[config.mk]
export PLATFORM = asap7
export DESIGN_NAME = fir_tap_streamer
export DESIGN_NICKNAME = d
export VERILOG_FILES = /design/src/rtl/fir_pkg.sv /design/src/rtl/fir_tap_shadow_ram.sv /design/src/rtl/fir_tap_streamer.sv
export SDC_FILE = /design/constraint.sdc
export NUM_CORES = 1
export LEC_CHECK = 0
export BUFFER_PORTS_ARGS = -buffer_cell BUFx2_ASAP7_75t_R
export CORE_MARGIN = 2
export CORE_UTILIZATION = 50
export CORNER = WC
export CTS_CLUSTER_DIAMETER = 30
export DETAILED_ROUTE_END_ITERATION = 6
export GPL_TIMING_DRIVEN = 0
export HOLD_SLACK_MARGIN = 6.0
export MAX_ROUTING_LAYER = M5
export PLACE_DENSITY_LB_ADDON = 0.12
export SYNTH_ARGS = -nofsm -noshare
export SYNTH_HDL_FRONTEND = slang
export SYNTH_SLANG_ARGS = --single-unit
[constraint.sdc]
# times in ps, capacitances in fF
create_clock -name clk -period 481 [get_ports clk]
set_input_delay 120.25 -clock clk [delete_from_list [all_inputs] [get_ports clk]]
set_output_delay 120.25 -clock clk [all_outputs]
set_load 3 [all_outputs]
[src/rtl/fir_pkg.sv]
// Shared types and default widths for the FIR tap streamer and its shadow RAM.
// Latency: n/a (declarations only).
// Backpressure: n/a.
package fir_pkg;

   localparam int C_TAP_WIDTH     = 16;
   localparam int C_NUM_TAPS_LOG2 = 4;
   localparam int C_FLUSH_CYCLES  = 2;

   typedef enum logic [1:0] {
      IDLE      = 2'd0,
      FLUSH     = 2'd1,
      STREAM    = 2'd2,
      WAIT_DONE = 2'd3
   } state_t;

endpackage

[src/rtl/fir_tap_shadow_ram.sv]
// Shadow coefficient store: one write port, one synchronous read port, registered output.
// Latency: read data appears on rd_data_o one cycle after rd_en_i.
// Backpressure: none; the caller only issues reads it has room to absorb.
module fir_tap_shadow_ram
   import fir_pkg::*;
#(
   parameter int G_DATA_WIDTH = C_TAP_WIDTH,
   parameter int G_ADDR_WIDTH = C_NUM_TAPS_LOG2
)(
   input  logic                    clk_i,
   input  logic                    wr_en_i,
   input  logic [G_ADDR_WIDTH-1:0] wr_addr_i,
   input  logic [G_DATA_WIDTH-1:0] wr_data_i,
   input  logic                    rd_en_i,
   input  logic [G_ADDR_WIDTH-1:0] rd_addr_i,
   output logic [G_DATA_WIDTH-1:0] rd_data_o
);

   logic [G_DATA_WIDTH-1:0] mem_q [2**G_ADDR_WIDTH];

   // Array write and registered read; contents deliberately have no reset.
   always_ff @(posedge clk_i) begin
      if (wr_en_i) begin
         mem_q[wr_addr_i] <= wr_data_i;
      end
      if (rd_en_i) begin
         rd_data_o <= mem_q[rd_addr_i];
      end
   end

endmodule

[src/rtl/fir_tap_streamer.sv]
// Streams a shadow copy of all FIR coefficients into the FIR tap-programming port after a flush.
// Latency: start to first tap valid = G_FLUSH_CYCLES+2 cycles, then one tap per cycle with ready high.
// Backpressure: tap_dout held while valid&&!ready; a one-entry skid absorbs the RAM read latency.
// Optional: define FIR_TAP_STREAMER_CHECKSUM_EN to add the tap_checksum output.
module fir_tap_streamer
   import fir_pkg::*;
#(
   parameter int G_TAP_WIDTH     = C_TAP_WIDTH,
   parameter int G_NUM_TAPS_LOG2 = C_NUM_TAPS_LOG2,
   parameter int G_FLUSH_CYCLES  = C_FLUSH_CYCLES
)(
   input  logic                       clk,
   input  logic                       reset_n,
   input  logic [G_NUM_TAPS_LOG2-1:0] cfg_addr,
   input  logic [G_TAP_WIDTH-1:0]     cfg_wdata,
   input  logic                       cfg_wen,
   input  logic                       start,
   output logic                       busy,
   output logic                       load_done,
   output logic                       cfg_wr_err,
   output logic                       fir_enable,
   output logic [G_TAP_WIDTH-1:0]     tap_dout,
   output logic                       tap_dout_valid,
   input  logic                       tap_dout_ready,
   input  logic                       fir_tap_done
`ifdef FIR_TAP_STREAMER_CHECKSUM_EN
   ,
   output logic [G_TAP_WIDTH+G_NUM_TAPS_LOG2-1:0] tap_checksum
`endif
);

   // One extra address bit so "all taps issued" is a plain compare.
   localparam int                        AW       = G_NUM_TAPS_LOG2 + 1;
   localparam logic [AW-1:0]             END_ADDR = AW'(2**G_NUM_TAPS_LOG2);
   localparam int                        CNT_W    = (G_FLUSH_CYCLES > 1) ? $clog2(G_FLUSH_CYCLES) : 1;
   localparam logic [CNT_W-1:0]          FLUSH_LD = CNT_W'(G_FLUSH_CYCLES - 1);

   state_t                  state_q;
   logic [AW-1:0]           rd_addr_q;
   logic [CNT_W-1:0]        flush_cnt_q;
   logic                    fir_enable_q;
   logic                    load_done_q;
   logic                    cfg_wr_err_q;

   logic                    ram_vld_q;
   logic [G_TAP_WIDTH-1:0]  ram_rdata;
   logic [G_TAP_WIDTH-1:0]  skid_q, skid_d;
   logic                    skid_vld_q, skid_vld_d;
   logic [G_TAP_WIDTH-1:0]  dout_q, dout_d;
   logic                    dout_vld_q, dout_vld_d;

   logic                    out_fire;
   logic                    addr_left;
   logic [1:0]              occ;
   logic                    rd_en;
   logic                    last_fire;
   logic                    ram_we;

   fir_tap_shadow_ram #(
      .G_DATA_WIDTH (G_TAP_WIDTH),
      .G_ADDR_WIDTH (G_NUM_TAPS_LOG2)
   ) u_ram (
      .clk_i     (clk),
      .wr_en_i   (ram_we),
      .wr_addr_i (cfg_addr),
      .wr_data_i (cfg_wdata),
      .rd_en_i   (rd_en),
      .rd_addr_i (rd_addr_q[G_NUM_TAPS_LOG2-1:0]),
      .rd_data_o (ram_rdata)
   );

   // Read issue: a read is only launched if its data is guaranteed a slot
   // (output or skid) next cycle even if the consumer stalls.
   always_comb begin
      out_fire  = dout_vld_q & tap_dout_ready;
      addr_left = (rd_addr_q != END_ADDR);
      occ       = 2'(dout_vld_q) + 2'(skid_vld_q) + 2'(ram_vld_q) - 2'(out_fire);
      rd_en     = ((state_q == FLUSH) && (flush_cnt_q == '0)) ||
                  ((state_q == STREAM) && addr_left && (occ <= 2'd1));
      last_fire = (state_q == STREAM) && out_fire && !skid_vld_q && !ram_vld_q && !addr_left;
      ram_we    = cfg_wen && (state_q == IDLE);
   end

   // Output/skid steering: skid data always drains ahead of fresh RAM data.
   always_comb begin
      dout_d     = dout_q;
      dout_vld_d = dout_vld_q;
      skid_d     = skid_q;
      skid_vld_d = skid_vld_q;
      if (!dout_vld_q || tap_dout_ready) begin
         if (skid_vld_q) begin
            dout_d     = skid_q;
            dout_vld_d = 1'b1;
            if (ram_vld_q) begin
               skid_d = ram_rdata;
            end else begin
               skid_vld_d = 1'b0;
            end
         end else if (ram_vld_q) begin
            dout_d     = ram_rdata;
            dout_vld_d = 1'b1;
         end else begin
            dout_vld_d = 1'b0;
         end
      end else if (ram_vld_q) begin
         skid_d     = ram_rdata;
         skid_vld_d = 1'b1;
      end
   end

   // Datapath registers; a reset drops anything in flight immediately.
   always_ff @(posedge clk) begin
      if (!reset_n) begin
         ram_vld_q  <= 1'b0;
         skid_q     <= '0;
         skid_vld_q <= 1'b0;
         dout_q     <= '0;
         dout_vld_q <= 1'b0;
      end else begin
         ram_vld_q  <= rd_en;
         skid_q     <= skid_d;
         skid_vld_q <= skid_vld_d;
         dout_q     <= dout_d;
         dout_vld_q <= dout_vld_d;
      end
   end

   // Control FSM with registered fir_enable, load_done and sticky write error.
   always_ff @(posedge clk) begin
      if (!reset_n) begin
         state_q      <= IDLE;
         rd_addr_q    <= '0;
         flush_cnt_q  <= '0;
         fir_enable_q <= 1'b0;
         load_done_q  <= 1'b0;
         cfg_wr_err_q <= 1'b0;
      end else begin
         load_done_q <= 1'b0;
         if (cfg_wen && (state_q != IDLE)) begin
            cfg_wr_err_q <= 1'b1;
         end
         if (rd_en) begin
            rd_addr_q <= rd_addr_q + AW'(1);
         end
         case (state_q)
            IDLE: begin
               fir_enable_q <= 1'b1;
               if (start) begin
                  state_q      <= FLUSH;
                  fir_enable_q <= 1'b0;
                  flush_cnt_q  <= FLUSH_LD;
                  cfg_wr_err_q <= 1'b0;
                  rd_addr_q    <= '0;
               end
            end
            FLUSH: begin
               if (flush_cnt_q == '0) begin
                  state_q      <= STREAM;
                  fir_enable_q <= 1'b1;
               end else begin
                  flush_cnt_q <= flush_cnt_q - CNT_W'(1);
               end
            end
            STREAM: begin
               if (last_fire) begin
                  state_q <= WAIT_DONE;
               end
            end
            WAIT_DONE: begin
               if (fir_tap_done) begin
                  state_q     <= IDLE;
                  load_done_q <= 1'b1;
               end
            end
            default: state_q <= IDLE;
         endcase
      end
   end

`ifdef FIR_TAP_STREAMER_CHECKSUM_EN
   localparam int CSW = G_TAP_WIDTH + G_NUM_TAPS_LOG2;
   logic [CSW-1:0] checksum_q;

   // Running unsigned sum of transferred taps, cleared when a reload starts.
   always_ff @(posedge clk) begin
      if (!reset_n) begin
         checksum_q <= '0;
      end else if ((state_q == IDLE) && start) begin
         checksum_q <= '0;
      end else if (out_fire) begin
         checksum_q <= checksum_q + CSW'(dout_q);
      end
   end

   assign tap_checksum = checksum_q;
`endif

   assign busy           = (state_q != IDLE);
   assign load_done      = load_done_q;
   assign cfg_wr_err     = cfg_wr_err_q;
   assign fir_enable     = fir_enable_q;
   assign tap_dout       = dout_q;
   assign tap_dout_valid = dout_vld_q;

endmodule
# Word level (Yosys, flattened, before mapping)
# Memory sizes are Yosys's and may differ from the RTL's. A register that Yosys moved wholly into a read port is not among the register bits.
# Index checks and enable logic that the tools add are counted.
[totals]
input_bits = 26
mem_count = 1
ramBits = 256
output_inout_bits = 21
elab_cells = 84
ff_bits = 46
romBits = 0
latchBits = 0
[classes]
div_mod_pow = 0
n_reduce_logical = 25
n_lt_le_gt_ge = 1
multipliers = 0
bitwise = 2
add_sub_neg = 5
eq_ne = 9
n_mux = 30
shifts = 0
[mem_list]
columns = ["memory", "words", "width", "read_ports", "rd_clocked_by_memory_dff", "write_ports", "line_no", "source"]
rows = [
  ["u_ram.mem_q", 16, 16, 1, 1, 1, "fir_tap_shadow_ram.sv:19", "logic [G_DATA_WIDTH-1:0] mem_q [2**G_ADDR_WIDTH];"],
]
[ops]
columns = ["operator", "count"]
rows = [
  ["16-bit 2-to-1 mux", 5],
  ["1-bit 2-to-1 mux", 15],
  ["5-bit 2-to-1 mux", 3],
  ["2-bit inequality test, second input constant", 5],
  ["1-bit logical AND", 9],
  ["2-bit 2-to-1 mux", 4],
  ["2-bit case mux with 4 select lines", 1],
  ["2-bit AND reduction", 4],
  ["2-bit nonzero test", 4],
  ["5-bit by 1-bit adder with 5-bit output, second input constant", 1],
  ["5-bit inequality test, second input constant", 1],
  ["2-bit == test, second input constant", 2],
  ["1-bit zero test", 4],
  ["1-bit case mux with 2 select lines", 2],
  ["4-bit AND reduction", 1],
  ["1-bit by 1-bit adder with 2-bit output", 1],
  ["2-bit by 1-bit adder with 2-bit output", 1],
  ["2-bit by 1-bit == test with 1-bit output, second input constant", 1],
  ["2-bit by 1-bit <= comparator with 1-bit output, second input constant", 1],
  ["2-bit zero test", 1],
  ["1-bit logical OR", 2],
  ["2-bit by 1-bit subtractor with 2-bit output", 1],
  ["1-bit AND", 1],
  ["1-bit inverter", 1],
  ["1-bit subtractor, second input constant", 1],
]

# Depth between registers and ports, before layout
# Gate-level depths: netlist of the first run.
[depth]
word_depth = 9
depth_mapped = 8
depth_no_buf = 5

# Cells and area by module
# A second synthesis of the first run with hierarchy kept.
[unflattened]
hier_cells = 1640
hier_area_um2 = 212.343
[modules_own_cells]
columns = ["mod", "seq_area_each_um2", "area_per_inst_um2", "instances", "cells_each"]
rows = [
  ["fir_tap_shadow_ram", 79.315, 178.226, 1, 1364],
  ["fir_tap_streamer", 13.414, 34.117, 1, 276],
]

# Worst setup path before layout of the first run
# No wires, ideal clock.
[synth_timing]
kind = "register -> register"
start = "reg state_q[1]"
end = "mem u_ram.mem_q[12][11] in the netlist's numbering"
path_stages_with_launch = 8
period_less_slack_ps = 410.4
path_buffers = 2
setup_ps = 28.3
arrival_time_ps = 382.1
t_required_ps = 452.7
setup_slack_ps = 70.6
cell_sequence = "DFFHQNx1 > BUFx6f > NAND2x2 > OR4x1 > OR3x1 > BUFx3 > NAND2x1 > OA21x2"
[synth_via]
elab_chain_len = 4
[synth_lines]
columns = ["item", "line_no", "source"]
rows = [
  ["start, declared", "fir_tap_streamer.sv:38", "state_t state_q;"],
  ["start signal, assigned", "fir_tap_streamer.sv:131", "state_q <= IDLE;"],
  ["start signal, assigned", "fir_tap_streamer.sv:149", "state_q <= FLUSH;"],
  ["start signal, assigned", "fir_tap_streamer.sv:158", "state_q <= STREAM;"],
  ["2-bit zero test", "fir_tap_streamer.sv:81", "ram_we = cfg_wen && (state_q == IDLE);"],
  ["1-bit logical AND", "fir_tap_streamer.sv:81", ""],
  ["1-bit 2-to-1 mux", "fir_tap_shadow_ram.sv:23", "if (wr_en_i) begin"],
  ["1-bit 2-to-1 mux (not written as such)", "fir_tap_shadow_ram.sv:24", "mem_q[wr_addr_i] <= wr_data_i;"],
  ["end, declared", "fir_tap_shadow_ram.sv:19", ""],
]
# No other way between the ends.

# Final worst setup path of the first run
[layout_timing]
start = "reg rd_addr_q[0]"
end = "reg u_ram.rd_data_o[10], read port of u_ram.mem_q"
[layout_via]
elab_chain_len = 4
[layout_lines]
columns = ["item", "line_no", "source"]
rows = [
  ["start, declared", "fir_tap_streamer.sv:39", "logic [AW-1:0] rd_addr_q;"],
  ["start signal, assigned", "fir_tap_streamer.sv:143", "rd_addr_q <= rd_addr_q + AW'(1);"],
  ["5-bit inequality test", "fir_tap_streamer.sv:76", "addr_left = (rd_addr_q != END_ADDR);"],
  ["1-bit logical AND (2 in series)", "fir_tap_streamer.sv:79", "((state_q == STREAM) && addr_left && (occ <= 2'd1));"],
  ["1-bit logical OR", "fir_tap_streamer.sv:78", "rd_en = ((state_q == FLUSH) && (flush_cnt_q == '0)) ||"],
  ["end, declared", "fir_tap_shadow_ram.sv:16", "output logic [G_DATA_WIDTH-1:0] rd_data_o"],
]
# Parallel ways exist; a longest one is shown, timed or not.
# A chain may end at the register's enable or synchronous reset.

==> results of run 1 <==
registers in the layout (all words and copies together), names as in the netlist, 2 cells and up:
register and count:
rd_addr_q 5, skid_q 16, state_q 2, tap_dout 16, u_ram.mem_q 256, u_ram.rd_data_o 16
layer usage:
metal / share of wire / vias to the layer above / global-route usage
M7: 0 / - / -
M6: 0 / 0 / -
M5: 0.021 / 0 / 0.0162
M4: 0.081 / 102 / 0.0227
M3: 0.49 / 659 / 0.196
M2: 0.41 / 8019 / 0.228
M1: - / 5553 / -
worst register-to-register path, stage delays in order, from the launching register on:
cell,delay (ps)
DFFHQNx1,103
INVx1,36
BUFx2,62
BUFx2,67
AO21x1,50
AOI22x1,26
AND3x1,60
OA31x2,49
through the flow:
stage / hold WS [ps] / setup TNS, ps / setup WS, ps / util / std cells
floorplan: 93.5 / 0 / 70.6 / - / 1615
global placement: 95.3 / -25.8 / -5.44 / 0.528 / 1808
global route: 10.4 / -0.145 / -0.145 / 0.552 / 1882
finish: 22.2 / 0 / 7.71 / 0.552 / 1882
detailed placement: 95.0 / -50.9 / -8.68 / 0.528 / 1808
CTS: 17.3 / 0 / 5.34 / 0.551 / 1881
power by group:
part / switching, mW / leakage (nW) / internal (mW)
sequential: 0.127 / 996 / 0.959
clock: 0.216 / 169 / 0.278
combinational: 0.287 / 1620 / 0.436
total: 0.631 / 2780 / 1.67
kinds of logic after synthesis:
family | share of synthesized area
AND/OR/NAND/NOR | 0.224
XOR/XNOR | 0.000757
AO/OA/AOI/OAI | 0.263
flip-flops | 0.438
buffers and inverters | 0.0754
what timing repair did:
item	4_1_cts	5_1_grt
cloned	0	0
resized for setup	0	2
hold endpoints to repair	1	0
setup buffers	2	1
hold buffers	1	0
setup endpoints to repair	7	4
synthesized netlist by cell type:
library cell / instances / area [um2]
BUFx4f: 2 / 0.233
OAI21x1: 4 / 0.467
NAND2x2: 1 / 0.146
OA31x2: 16 / 3.50
OR3x1: 23 / 2.01
AO22x1: 16 / 2.10
OAI22x1: 1 / 0.146
NAND2x1: 167 / 14.6
OA21x2: 135 / 13.8
BUFx5: 1 / 0.117
BUFx6f: 7 / 1.02
BUFx3: 15 / 1.31
AND2x2: 122 / 10.7
DFFHQNx1: 318 / 92.7
AO21x1: 276 / 24.1
AOI211x1: 1 / 0.175
OR4x1: 1 / 0.102
OA211x2: 54 / 6.30
OR2x2: 18 / 1.57
NOR2x1: 149 / 13.0
BUFx2: 144 / 10.5
NOR3x1: 16 / 2.57
XNOR2x2: 1 / 0.160
INVx1: 64 / 2.80
AOI21x1: 1 / 0.117
AOI22x1: 32 / 4.67
AND4x1: 3 / 0.306
AND3x1: 23 / 2.01
AO211x2: 1 / 0.233
AND5x1: 3 / 0.350
worst paths after layout:
path                                             startpoint                             to  slack [ps]  depth (start not counted)
worst max register to register      rd_addr_q[0]$_SDFF_PN0_  u_ram.rd_data_o[10]$_DFFE_PP_           8                          7
worst max-delay path                rd_addr_q[0]$_SDFF_PN0_  u_ram.rd_data_o[10]$_DFFE_PP_           8                          7
worst min-delay path                                reset_n        skid_vld_q$_SDFFE_PN0P_          22                          2
worst min register to register  u_ram.mem_q[9][5]$_DFFE_PP_    u_ram.mem_q[9][5]$_DFFE_PP_          96                          2
final cells by class:
| class | count | area (um2) |
|---|---|---|
| plain buffers | 169 | 13.2 |
| clock buffers | 70 | 9.54 |
| fillers | 2222 | 186 |
| inverters | 64 | 2.80 |
| multi-input cells | 1064 | 103 |
| flip-flops and latches | 318 | 92.7 |
| well taps | 150 | 4.37 |
| repair buffers | 47 | 3.43 |
==> results.cfg, run 1 <==
[logic_synthesis]
syn_area_um2 = 212
syn_nets = 1641
ys_seq_area_frac = 0.438
synth.avg_cell_area_um2 = 0.131
synthDistinctLibCells = 30
synth_seq_cells = 318
yosysWarnings = 1
syn_inst = 1615

[route]
drt-initial-drc-count = 318
firstDrtPassIters = 4
dr_wl_m3_um = 2410
wl_m2_um = 2030
wl_per_cell_um = 2.63
route.detailed.drc = 0
wl_um = 4950
wl_m4_um = 400
ant_nets = 0
vias_per_cell = 7.62
via_count = 14333

[power_and_ir_drop]
vdd_drop_max_v = 0.00333
p_per_area_nw_per_um2 = 10100
power.leakage_nw = 2780
finalPower_mw = 2.31

[layout]
num_antenna_cells = 0
nets = 1730
final_cell_mix = DFFHQNx1 (318), AO21x1 (276), BUFx2 (209)
finish.instance_area_um2 = 229
drive_gt1_frac = 0.367
layout_commonest_cell = DFFHQNx1
area_growth_pct = 8.20

[clocking]
clock_latency_ps = 146
cts_htree_levels = 2
cts_tree = built
clockRootBuffer = BUFx4
cts_buffers = 40
clock_sinks = 318
cts.clk_slew.worst_paths_ps = 23
clockBufferDepth = 3

[floorplanning]
core_area_um2 = 416
rows = 75
ioPinCount = 47
die_area_um2 = 604
start_util = 0.510
fp.dieH_um = 24.6
die_w_um = 24.6

[critical_path]
critPathKind = flip-flop to flip-flop
critPathSlowestCell = DFFHQNx1
start_kind = flip-flop
cp.arrival_ps = 599
critPathMaxStageDelay_ps = 103
path_cells = INVx1, BUFx2, BUFx2, AO21x1, AOI22x1, AND3x1, OA31x2
cp-end-kind = flip-flop
worstPathMaxFanout = 10
cp.required_ps = 607
crit_buf_inv = 3
crit_top_cell = BUFx2
crit_family = buffers and inverters

[job]
cap_violations = 0

[timing]
period_minus_slack_ps = 473
fmax_mhz = 2110
finalCritPeriodShare = 0.984
maxSlewViolCount = 0
fin_skew_ps = 9.18
setup_viol = 0
tightest_slew_ps = 116
slew_headroom = 0.636
final_hold_viol_count = 0

[placed_design]
io_buffer_count = 43
gp_congestion = 0.664
place_area_um2 = 219
hpwl_um = 3530

[global_routing]
grt_pass1_wl_um = 7330
grt-ovfl-total = 0
grt_use_total = 0.125
grt_max_degree = 12
grt_pass1_vias = 12760

[run_status]
run_status = finished clean

[hold_path]
min_path_type = primary input to flip-flop
(Power assumes the default switching activity.)
==> run 2: changes to the inputs <==
clock period = 424 ps   (was 481 ps; I/O delays follow)
==> results.cfg, run 2 (same netlist as run 1, synthesis figures left out) <==
[power_and_ir_drop]
pwr-share-clk = 0.210
p_switching_mw = 0.731
pwr-share-comb = 0.324
vdd_drop_max_v = 0.00383
p_per_area_nw_per_um2 = 11200
finalPower_mw = 2.67
power.leakage_nw = 3000
switching_share = 0.274
intPower_mw = 1.93
seqPwrFrac = 0.465

[timing]
final_hold_viol_count = 0
worst_slack_ps = -19.2
maxSlewViolCount = 0
rsz0062_at_grt = true
period_minus_slack_ps = 443
finalCritPeriodShare = 1.05
setup_viol = 100
fin_skew_ps = 9.25
tightest_slew_ps = 127
fin_setup_tns_ps = -865
slew_headroom = 0.603
fmax_mhz = 2260
holdWs_ps = 20.3

[global_routing]
grtUsagem3 = 0.198
grt_max_degree = 12
grt_pass1_wl_um = 7400
grt_use_m2 = 0.230
grt_pass1_vias = 12858
grt-ovfl-total = 0
gr-max-usage-layer = M2
m4_usage = 0.0234
grt_use_total = 0.126

[clocking]
clock_latency_ps = 146
cts_tree = built
cts_buffers = 40
clock_sinks = 318
clockBufferDepth = 3
cts.clk_slew.worst_paths_ps = 21
cts_htree_levels = 2
clockRootBuffer = BUFx4

[critical_path]
r2r-start = state_q[1]$_SDFFE_PN0P_
path_cells = BUFx6f, NAND2x2, OR4x2, OR3x2, BUFx6f, NAND2x1, OA21x2
startpoint = state_q[1]$_SDFFE_PN0P_
critPathMaxStageDelay_ps = 91
cp-end-kind = flip-flop
worstPathMaxFanout = 6
cp.required_ps = 545
crit_top_cell = BUFx6f
critPathKind = flip-flop to flip-flop
cp.arrival_ps = 564
critPathSlowestCell = OR4x2
start_kind = flip-flop

[layout]
final_cell_mix = DFFHQNx1 (318), AO21x1 (276), BUFx2 (192)
drive_gt1_frac = 0.415
layout_commonest_cell = DFFHQNx1
finish.instance_area_um2 = 238
largest_reg_flops = 256
nets = 1771
fill_cells = 2204
area_growth_pct = 12.4
largest-register = u_ram.mem_q
layout.cells.non_filler = 1923
num_antenna_cells = 0
utilization = 0.573

[floorplanning]
core_area_um2 = 416
rows = 75
die_area_um2 = 604
ioPinCount = 47
die_w_um = 24.6
start_util = 0.510
fp.dieH_um = 24.6

[route]
route.detailed.drc = 0
wl_um = 5030
via_count = 14512
wl_per_cell_um = 2.62
drt-initial-drc-count = 285
ant_nets = 0
firstDrtPassIters = 4
vias_per_cell = 7.55

[placed_design]
io_buffer_count = 43
gp_congestion = 0.664
dp_cells = 1808
hpwl_um = 3530
place_area_um2 = 219
pre_cts_ws_ps = -65.7

[job]
cap_violations = 0

[hold_path]
min_path_type = primary input to flip-flop
min_from = fir_tap_done

[run_status]
run_status = finished, violations left
violations = setup timing
## run 2: cell count changes in the layout (fill, tap and decap cells not counted), moves of 2 or more
cell     delta
OR3x1       -3
BUFx3      +14
OR3x2       +3
NAND2x1    -38
BUFx6f     +31
AND3x2     +14
BUFx2      -17
AND3x1     -15
BUFx4f     +11
BUFx12f     +2
NAND2x2    +38
## run 2: layer usage
layer / routed length (um) / share of wire
M7: 0 / 0
M6: 0 / 0
M5: 110 / 0.022
M4: 426 / 0.085
M3: 2460 / 0.49
M2: 2030 / 0.40
## run 2: what timing repair did
action	in CTS	in global routing
gates cloned	3	5
pin swaps	6	11
setup endpoints to repair	143	220
hold buffers	3	14
gates resized for setup	73	117
hold endpoints to repair	4	48
setup buffers	14	7
## run 2: layout make-up
type	instances	area [um2]	area share
clock buffers	70	9.54	0.0400
well taps	150	4.37	0.0184
inverters	64	2.81	0.0118
flip-flops and latches	318	92.7	0.389
multi-input cells	1064	106	0.444
repair buffers	89	7.42	0.0311
plain buffers	168	15.5	0.0651
## run 2: worst max-delay path, delay by kind of cell, from the launching register on
| family | cells | cell delay, ps |
|---|---|---|
| AOI/OAI and AO/OA | 1 | 34 |
| and+or+nand+nor | 4 | 210 |
| DFF | 1 | 85 |
| buffers and inverters | 2 | 82 |
## run 2: power by group through the flow
| stage | clock, mW | combinational (mW) | sequential [mW] |
|---|---|---|---|
| floorplan | 0 | 0.718 | 1.24 |
| global placement | 0 | 0.813 | 1.25 |
| detailed placement | 0 | 0.817 | 1.26 |
| CTS | 0.565 | 0.838 | 1.23 |
| global route | 0.590 | 0.902 | 1.25 |
| finish | 0.561 | 0.864 | 1.24 |
## run 2: path summary, 6_finish.rpt
check,to,slack (ps),cells after the start
max reg2reg,u_ram.mem_q[4][3]$_DFFE_PP_,-19,7
min reg2reg,u_ram.mem_q[6][10]$_DFFE_PP_,96,2
max,u_ram.mem_q[4][3]$_DFFE_PP_,-19,7
min,load_done$_SDFF_PN0_,20,3
==> run 3: changes to the inputs <==
HOLD_SLACK_MARGIN = default   (was 6.0)
MAX_ROUTING_LAYER = default   (was M5)
==> results.cfg, run 3 (same netlist as run 1, synthesis figures left out) <==
[power_and_ir_drop]
vdd_drop_max_v = 0.00381
seqPwrFrac = 0.465
intPower_mw = 1.93
power.leakage_nw = 2990
p_switching_mw = 0.731
switching_share = 0.274
pwr-share-clk = 0.210
p_per_area_nw_per_um2 = 11200
pwr-share-comb = 0.324

[critical_path]
crit_family = simple AND/OR/NAND/NOR gates
crit_top_cell = BUFx6f
cp-end-kind = flip-flop
critPathKind = flip-flop to flip-flop
startpoint = state_q[1]$_SDFFE_PN0P_
r2r_cells = 7
start_kind = flip-flop
path_cells = BUFx6f, NAND2x2, OR4x2, OR3x2, BUFx6f, NAND2x1, OA21x2
r2r_end = u_ram.mem_q[4][3]$_DFFE_PP_
crit_buf_inv = 2
crit_cells = 7
cp.arrival_ps = 563
r2r-start = state_q[1]$_SDFFE_PN0P_
worstPathMaxFanout = 6
reg2reg_slack_ps = -18
critPathSlowestCell = OR4x2
critPathMaxStageDelay_ps = 91
cp.required_ps = 545

[timing]
final_hold_viol_count = 0
tightest_slew_ps = 137
period_minus_slack_ps = 442
holdWs_ps = 13.8
fmax_mhz = 2260
setup_viol = 118
fin_setup_tns_ps = -1049
fin_skew_ps = 9.66
rsz0062_at_grt = true
finalCritPeriodShare = 1.04
slew_headroom = 0.573
worst_slack_ps = -17.9
maxSlewViolCount = 0

[global_routing]
grtUsagem3 = 0.197
grt-ovfl-total = 0
grt_pass1_vias = 12868
grt_use_total = 0.0965
gr-max-usage-layer = M2
m4_usage = 0.0255
grt_use_m2 = 0.227
grt_pass1_wl_um = 7390
grt_max_degree = 12

[route]
wl_um = 5030
ant_nets = 0
route.detailed.drc = 0
wl_per_cell_um = 2.64
via_count = 14596
drt-initial-drc-count = 323
vias_per_cell = 7.65
firstDrtPassIters = 4

[floorplanning]
ioPinCount = 47
die_area_um2 = 604
fp.dieH_um = 24.6
rows = 75
start_util = 0.510
core_area_um2 = 416
die_w_um = 24.6

[layout]
largest_reg_flops = 256
largest-register = u_ram.mem_q
nets = 1756
final_cell_mix = DFFHQNx1 (318), AO21x1 (276), BUFx2 (177)
utilization = 0.571
drive_gt1_frac = 0.411
area_growth_pct = 12.0
layout_commonest_cell = DFFHQNx1
num_antenna_cells = 0
fill_cells = 2207
finish.instance_area_um2 = 237

[hold_path]
whs_path_depth = 2
min_path_type = primary input to flip-flop
worstHoldEndpoint = u_ram.mem_q[3][12]$_DFFE_PP_
min_from = cfg_wdata[12]

[clocking]
clock_latency_ps = 146
cts_htree_levels = 2
clockBufferDepth = 3
cts_buffers = 40
cts_tree = built
clock_sinks = 318
clockRootBuffer = BUFx4
cts.clk_slew.worst_paths_ps = 22

[placed_design]
io_buffer_count = 43
hpwl_um = 3530
place_area_um2 = 219
gp_congestion = 0.601

[run_status]
violations = setup timing
run_status = finished, violations left

[job]
cap_violations = 0
[run 3: cell types whose count changed in the layout (fill, tap and decap cells not counted)]
cell,previous run,this run
BUFx4f,21,19
BUFx2,192,177
BUFx6f,38,40
AND3x1,8,7
AND3x4,1,2
[run 3: stage by stage]
stage,setup slack (ps),total power [mW],cells
2_1_floorplan,13.6,1.96,1615
3_3_place_gp,-62.4,2.07,1808
3_5_place_dp,-65.6,2.07,1808
4_1_cts,-12.2,2.64,1896
5_1_grt,-26.6,2.75,1908
6_report,-17.9,2.67,1908
[run 3: worst max-delay path by stage]
stage	to	slack (ps)
2_1_floorplan	u_ram.mem_q[12][11]$_DFFE_PP_	14
3_3_place_gp	u_ram.rd_data_o[3]$_DFFE_PP_	-62
3_5_place_dp	u_ram.rd_data_o[3]$_DFFE_PP_	-66
4_1_cts	busy	-12
5_1_grt	busy	-27
6_report	u_ram.mem_q[4][3]$_DFFE_PP_	-18
[run 3: area by class of cell]
class                           instances  area [um2]  share of cell area
Multi-Input combinational cell       1064         106               0.447
Timing Repair Buffer                   74        6.34              0.0267
Tap cell                              150        4.37              0.0184
Sequential cell                       318        92.7               0.391
Buffer                                168        15.6              0.0655
Inverter                               64        2.81              0.0119
Clock buffer                           70        9.54              0.0402
[run 3: per-layer routing]
layer	vias up	wire, um
M7	-	0
M6	0	0
M5	0	109
M4	92	431
M3	712	2460
M2	8187	2030
M1	5605	-
[run 3: what timing repair did]
| action | 4_1_cts | 5_1_grt |
|---|---|---|
| hold buffers | 1 | 2 |
| hold endpoints to repair | 1 | 3 |
| pin swaps | 6 | 10 |
| gates cloned | 3 | 5 |
| resized for setup | 73 | 120 |
| setup endpoints to repair | 143 | 219 |
| setup buffers | 14 | 6 |
[run 3: worst reg2reg max path, stage delays in order, from the launching register on]
cell	delay, ps
DFFHQNx1	84
BUFx6f	36
NAND2x2	18
OR4x2	91
OR3x2	86
BUFx6f	50
NAND2x1	20
OA21x2	34
[run 3: power by group through the flow]
stage / clock (mW) / sequential (mW) / combinational, mW
detailed placement: 0 / 1.26 / 0.817
finish: 0.561 / 1.24 / 0.865
CTS: 0.565 / 1.23 / 0.837
global route: 0.590 / 1.25 / 0.903
global placement: 0 / 1.25 / 0.813
floorplan: 0 / 1.24 / 0.718
